`src/rtl/ntsc_timing_gen.sv`:
```
// NTSC composite timing generator: free-running line/frame counters, active
// region decode, composite sync with broad vsync pulses, and a 4-bit DAC code
// registered one clock behind the counter state.
module ntsc_timing_gen #(
   parameter int unsigned H_TOTAL   = 1016,
   parameter int unsigned H_SYNC    = 75,
   parameter int unsigned H_BP      = 90,
   parameter int unsigned H_ACTIVE  = 800,
   parameter int unsigned V_TOTAL   = 262,
   parameter int unsigned V_SYNC    = 3,
   parameter int unsigned V_BP      = 16,
   parameter int unsigned V_ACTIVE  = 240,
   parameter logic [3:0]  SYNC_LVL  = 4'd0,
   parameter logic [3:0]  BLANK_LVL = 4'd4,
   parameter logic [3:0]  BLACK_LVL = 4'd5
) (
   input  logic       clk,
   input  logic       NRST,
   input  logic [3:0] pix_luma,
   output logic [3:0] vdac,
   output logic       sync_n,
   output logic       blank,
   output logic       pix_active,
   output logic [9:0] pix_x,
   output logic [7:0] pix_y,
   output logic       frame_start
);

   localparam logic [9:0] H_LAST      = 10'(H_TOTAL - 1);
   localparam logic [9:0] H_SYNC_END  = 10'(H_SYNC);
   localparam logic [9:0] H_BROAD_END = 10'(H_TOTAL - H_SYNC);
   localparam logic [9:0] H_ACT_START = 10'(H_SYNC + H_BP);
   localparam logic [9:0] H_ACT_END   = 10'(H_SYNC + H_BP + H_ACTIVE);
   localparam logic [8:0] V_LAST      = 9'(V_TOTAL - 1);
   localparam logic [8:0] V_SYNC_END  = 9'(V_SYNC);
   localparam logic [8:0] V_ACT_START = 9'(V_SYNC + V_BP);
   localparam logic [8:0] V_ACT_END   = 9'(V_SYNC + V_BP + V_ACTIVE);

   logic [9:0] hcount_q, hcount_d;
   logic [8:0] vcount_q, vcount_d;
   logic [3:0] vdac_q, vdac_d;
   logic       sync_n_q, sync_n_d;
   logic       blank_q, blank_d;

   logic       h_act;
   logic       v_act;
   logic       vsync_line;
   logic [3:0] luma_clamped;

   // Next counter state: hcount wraps each line, vcount advances on that wrap.
   always_comb begin
      hcount_d = hcount_q + 10'd1;
      vcount_d = vcount_q;
      if (hcount_q == H_LAST) begin
         hcount_d = '0;
         if (vcount_q == V_LAST) begin
            vcount_d = '0;
         end else begin
            vcount_d = vcount_q + 9'd1;
         end
      end
   end

   // Region decode and pixel coordinates, combinational from the counters.
   always_comb begin
      h_act       = (hcount_q >= H_ACT_START) && (hcount_q < H_ACT_END);
      v_act       = (vcount_q >= V_ACT_START) && (vcount_q < V_ACT_END);
      vsync_line  = (vcount_q < V_SYNC_END);
      pix_active  = h_act && v_act;
      pix_x       = '0;
      pix_y       = '0;
      if (pix_active) begin
         pix_x = hcount_q - H_ACT_START;
         pix_y = 8'(vcount_q - V_ACT_START);
      end
      frame_start = (hcount_q == '0) && (vcount_q == '0);
   end

   // Next DAC-side values from the current counter state; sync has priority
   // over picture, and luma is clamped up to black inside the active region.
   always_comb begin
      if (vsync_line) begin
         sync_n_d = (hcount_q >= H_BROAD_END);
      end else begin
         sync_n_d = (hcount_q >= H_SYNC_END);
      end
      luma_clamped = (pix_luma < BLACK_LVL) ? BLACK_LVL : pix_luma;
      if (!sync_n_d) begin
         vdac_d = SYNC_LVL;
      end else if (pix_active) begin
         vdac_d = luma_clamped;
      end else begin
         vdac_d = BLANK_LVL;
      end
      blank_d = ~pix_active;
   end

   // Line and frame counters.
   always_ff @(posedge clk or negedge NRST) begin
      if (!NRST) begin
         hcount_q <= '0;
         vcount_q <= '0;
      end else begin
         hcount_q <= hcount_d;
         vcount_q <= vcount_d;
      end
   end

   // DAC output registers, one clock behind the counter state.
   always_ff @(posedge clk or negedge NRST) begin
      if (!NRST) begin
         vdac_q   <= BLANK_LVL;
         sync_n_q <= 1'b1;
         blank_q  <= 1'b1;
      end else begin
         vdac_q   <= vdac_d;
         sync_n_q <= sync_n_d;
         blank_q  <= blank_d;
      end
   end

   assign vdac   = vdac_q;
   assign sync_n = sync_n_q;
   assign blank  = blank_q;

endmodule

```
`config.mk`:
```
export PLATFORM = ihp-sg13g2
export DESIGN_NAME = ntsc_timing_gen
export DESIGN_NICKNAME = d
export VERILOG_FILES = /design/src/rtl/ntsc_timing_gen.sv
export SDC_FILE = /design/constraint.sdc
export NUM_CORES = 1
export LEC_CHECK = 0
export ABC_AREA = 0
export BUFFER_PORTS_ARGS = -buffer_cell sg13g2_buf_2
export CAP_MARGIN = 5
export CORE_MARGIN = 22
export CORE_UTILIZATION = 35
export DETAILED_ROUTE_END_ITERATION = 8
export SYNTH_ARGS = -nofsm -noshare
export SYNTH_HDL_FRONTEND = slang
export SYNTH_SLANG_ARGS = --single-unit
```
`constraint.sdc`:
```
create_clock -name clk -period 3 [get_ports clk]
set_input_delay 0.15 -clock clk [delete_from_list [all_inputs] [get_ports clk]]
set_output_delay 0.15 -clock clk [all_outputs]
set_load 0.02 [all_outputs]
```
Yosys cells after proc, flatten, opt, wreduce, memory -nomap -nowiden
Cells that the tools add are included.
- add/sub/neg operators: 4
- order comparisons: 8
- equality and inequality tests: 2
- mux-type cells: 8
- bitwise gates (word level): 1
- reductions and logical operators: 6
- operators with widths (operator ; number):
    $mux 10 ; 2
    $mux 4 ; 3
    $add 10x1->10 const B ; 1
    $eq 10x10->1 const B ; 1
    $ge 10x10->1 const B ; 1
    $ge 10x7->1 const B ; 1
    $ge 10x8->1 const B ; 1
    $logic_not 10->1 ; 1
    $lt 10x10->1 const B ; 1
    $sub 10x8->10 const B ; 1
    $add 9x1->9 const B ; 1
    $eq 9x9->1 const B ; 1
    $ge 9x5->1 const B ; 1
    $logic_not 9->1 ; 1
    $lt 9x2->1 const B ; 1
    $lt 9x9->1 const B ; 1
    $mux 9 ; 1
    $mux 8 ; 1
    $sub 8x5->8 const B ; 1
    $logic_and 1x1->1 ; 4
    $lt 4x3->1 const B ; 1
    $mux 1 ; 1
    $not 1->1 ; 1
- flip-flop bits (word level): 25
- input bits: 6
- output and inout port bits: 26

Logic depth before layout (Yosys ltp)
- depth after elaboration: 5
- depth in mapped cells: 8

Least setup slack after synthesis
OpenSTA, ideal clock, no wires.
- path type: register -> output
- start: reg hcount_q[0]
- end: out pix_x[5]
- arrival time: 1119 ps
- required time: 2850 ps
- slack: 1731 ps
- cell stages (with the launch flop): 8
- cell sequence: dfrbpq_1 -> buf_8 -> o21ai_1 -> nand3_1 -> nand3_1 -> nand3_1 -> buf_8 -> nor3_1
- longest elaborated chain between the ends: 4
- ends and longest elaborated chain (what ; line ; RTL):
    start, declared ; 39 ; logic [9:0] hcount_q, hcount_d;
    start signal, assigned ; 104 ; hcount_q <= hcount_d;
    $ge 10x8->1 / $lt 10x10->1 (equally long branches) ; 66 ; h_act = (hcount_q >= H_ACT_START) && (hcount_q < H_ACT_END);
    $logic_and 1x1->1 ; 66 ;
    $logic_and 1x1->1 ; 69 ; pix_active = h_act && v_act;
    $mux 10 (*) ; 72 ; if (pix_active) begin
    end, declared ; 24 ; output logic [9:0] pix_x,
Mark *: on every way between the ends. The rest lies on a longest branch, timed or not.

Worst setup path after layout
- start: reg hcount_q[1]
- end: out pix_x[5]
Same word-level chain as after synthesis.

==> metrics.md <==
| Metric | Value |
|---|---|
| Initial antenna violation count | `0` |
| Cts repair resizes | `0` |
| Unrepaired setup endpoints after global routing | `no` |
| Final period util | `62.44%` |
| Count leader, synth | `dfrbpq_1` |
| Crit-path max FO | `8` |
| Pint | `507.0 uW` |
| Final setup skew | `0.005014 ns` |
| IO Pins | `32` |
| Synth warn | `1` |
| Top cells by area, synth | `dfrbpq_1 (41%), xnor2_1 (4.9%), xor2_1 (4.9%)` |
| Clock Power Share | `23.4%` |
| Power share of the sequential group | `75.2%` |
| Worst hold-check path type | `in2reg` |
| Mean Syn Cell Area | `15.11 sq um` |
| Die X | `136.2 microns` |
| Wire per inst | `23.36 microns` |
| Top Metal Used | `Metal4` |
| CTS Buf Count | `5` |
| N_taps | `0` |
| Top cell type's share of synthesized area | `41.13%` |
| Synthesized flop and latch total | `25` |
| Power Density | `180.5 mW/mm^2` |
| Cell breakdown of the critical path | `o21ai_1, nand3_1, nand3_1, nand3_1, buf_1, nor3_1, buf_2` |
| # Post-CTS Setup Buffers | `0` |
| Synth Flop Type | `dfrbpq_1` |
| CP max-delay cell | `o21ai_1` |
| Vias in the first global route | `1,448` |
| Clk buf depth | `2` |
| Clock root buffer | `buf_4` |
| DR iter-0 viols | `55` |
| Static Leakage | `0.3230 uW` |
| Pre-antenna DRT Iters | `4` |
| RePlAce Congestion | `0.5133` |
| Fin crit period | `1.873 ns` |
| Outcome | `finished clean` |
| Nets | `240` |
| Worst ir drop on vdd | `0.001239 V` |
| DR vias | `1,375` |
| Rows | `24` |
| WL final | `5489 microns` |
| Synthesized area | `0.002977 sq mm` |
| CP Capture Type | `output port` |
| Clock transition at path regs | `0.05 ns` |
| Area Overhead vs Synth | `8.836%` |
| Routed Antenna Nets | `0` |
| # setup viols final | `0` |
| Fillers | `564` |
| Max-Slew Margin vs Limit | `87.26%` |
| MaxCap Viol Count | `0` |
| First-pass GRT wire length | `8503 microns` |
| Antenna fix cells | `0` |
| Critical Path Start Type | `flop` |
| # DRC | `0` |
| Hpwl dp | `4313 microns` |
| Synth unique cells | `31` |
| Metal4 wire length | `84 microns` |
| CP Data Arrival Time | `1.72 ns` |
| Total global-route track usage | `4.167%` |
| Comb pwr share | `1.4%` |
| Syn Inst Count | `197` |
| WP data required | `2.85 ns` |
| Worst Reg-to-Reg Cells | `6` |
| I/O Buffers | `31` |
| Share of cells above drive strength 1 | `20.85%` |
| Core area | `0.008317 sq mm` |
| Worst hold stages | `3` |
| Post-DP Area | `0.003152 sq mm` |
| Reg area | `0.001225 sq mm` |
| Worst slew pin tran | `0.3196 ns` |
| Initial Util | `35.80%` |
| WL Metal2 | `2732 microns` |
| Grt ovf | `0` |
| Switch share | `13.24%` |
| Post-route cell area | `0.003241 sq mm` |
| Most frequent cell on the critical path | `nand3_1` |
| Largest net degree at the start of global routing | `9` |
| Psw | `77.42 uW` |
| Hold_buf cts | `0` |
| Fmax | `0.5339 GHz` |
| Via density | `5.851` |
| Max-fanout violation count | `0` |
| TritonCTS clock tree | `done` |
| Slew Limit Fails | `0` |
| Detail Route Metal3 WL | `2673 microns` |
| Chip height | `136.2 microns` |
| H-Tree Level Count | `2` |
| Syn_nets | `203` |
| Largest area contributor in the netlist | `dfrbpq_1` |
| Setup CP Type | `reg2out` |
| CP peak stage delay | `0.31 ns` |
| Final setup TNS | `0 ns` |
| Sequential fraction of the synthesis area | `41.13%` |
| Num Clock Sinks | `25` |
| Die area | `0.01856 sq mm` |
| Post-synth top cells | `dfrbpq_1 (25), nor2_1 (18), nand2_1 (17)` |
| Multi-input logic area | `0.001486 sq mm` |
| Insertion delay of the later-clocked pin in the worst-skew pair | `0.19 ns` |
| Final hold viol count | `0` |
## power groups by stage
stage          logic, uW  clock network [uW]  registers [uW]
2_1_floorplan      0.623                   0             446
3_3_place_gp        8.45                   0             446
3_5_place_dp        8.61                   0             446
4_1_cts             8.61                 142             440
5_1_grt             9.27                 153             439
6_report            8.32                 137             440
## path summary, 6_finish.rpt
path,start,to,slack [ns]
max in group asynchronous,NRST,vdac[1],2.33
worst min register to register,vcount_q[7],vcount_q[7],0.33
worst max-delay path,hcount_q[1],pix_x[5],1.13
worst max register to register,hcount_q[1],vdac[0],1.52
min in group asynchronous,NRST,vcount_q[0],0.17
worst min-delay path,pix_luma[1],vdac[1],0.12
## cell usage in the layout, fill, tap and decap left out
| cell | synthesis | final |
|---|---|---|
| buf_1 | 6 | 13 |
| nor2_1 | 18 | 18 |
| or2_1 | 2 | 2 |
| nor2_2 | 9 | 9 |
| and3_1 | 3 | 3 |
| xnor2_1 | 10 | 10 |
| o21ai_1 | 13 | 13 |
| buf_4 | 1 | 5 |
| nor4_1 | 3 | 3 |
| nor3_2 | 2 | 2 |
| a21o_1 | 3 | 3 |
| nand2_1 | 17 | 17 |
| a22oi_1 | 1 | 1 |
| or3_1 | 2 | 2 |
| a21oi_1 | 9 | 9 |
| inv_1 | 12 | 15 |
| and4_1 | 2 | 2 |
| nor4_2 | 1 | 1 |
| nand3_1 | 11 | 11 |
| xor2_1 | 10 | 10 |
| mux2_1 | 1 | 1 |
| a21oi_2 | 1 | 1 |
| nor2b_1 | 2 | 2 |
| buf_2 | 3 | 31 |
| dfrbpq_1 | 25 | 25 |
| nand4_1 | 6 | 6 |
| nand2b_1 | 7 | 7 |
| nor3_1 | 10 | 10 |
| and2_1 | 3 | 3 |
## logic make-up (layout without fill, tap and decap cells)
kind of cell | count (synthesis) | in the layout | share of synthesized area (%)
and+or+nand+nor | 98 | 98 | 30.71
AOI/OAI and AO/OA | 27 | 27 | 8.835
buffers and inverters | 26 | 64 | 8.958
DFF | 25 | 25 | 41.13
xor gates and xnor gates | 20 | 20 | 9.750
muxes | 1 | 1 | 0.6094
## registers in the layout, indices dropped and copies added, names as in the netlist
register	flops
blank	1
hcount_q	10
sync_n	1
vcount_q	9
vdac	4
## layer usage
layer,vias to the layer above,track usage [%]
Metal5,-,0
Metal4,0,0
Metal3,19,7.164
Metal2,606,9.819
Metal1,750,-
## final cells by class
type / count / area share (%)
sequential: 25 / 37.79
clock inverter: 3 / 0.5039
inverter: 12 / 2.016
timing repair buffer: 44 / 11.59
clock buffer: 5 / 2.240
multi-input combinational: 146 / 45.86
## stage by stage
stage	worst slack [ns]	utilization, %	total power [uW]	hold slack, ns	cells
after CTS	1.115	38.96	590.1	0.1084	235
final	1.127	38.96	584.8	0.1213	235
after global routing	0.9373	38.96	601.6	0.1094	235
after detailed placement	1.346	37.89	454.4	0.3139	227
after global placement	1.379	37.89	454.2	0.3079	227
after floorplan	1.731	-	446.7	0.2313	197
## worst max-delay path, delay by kind of cell (launching register included)
kind,cells,cell delay [ns]
DFF,1,0.25
buffers and inverters,2,0.36
AOI/OAI and AO/OA,1,0.31
and+or+nand+nor,4,0.61
No activity file was read; power rests on OpenSTA's default activity.
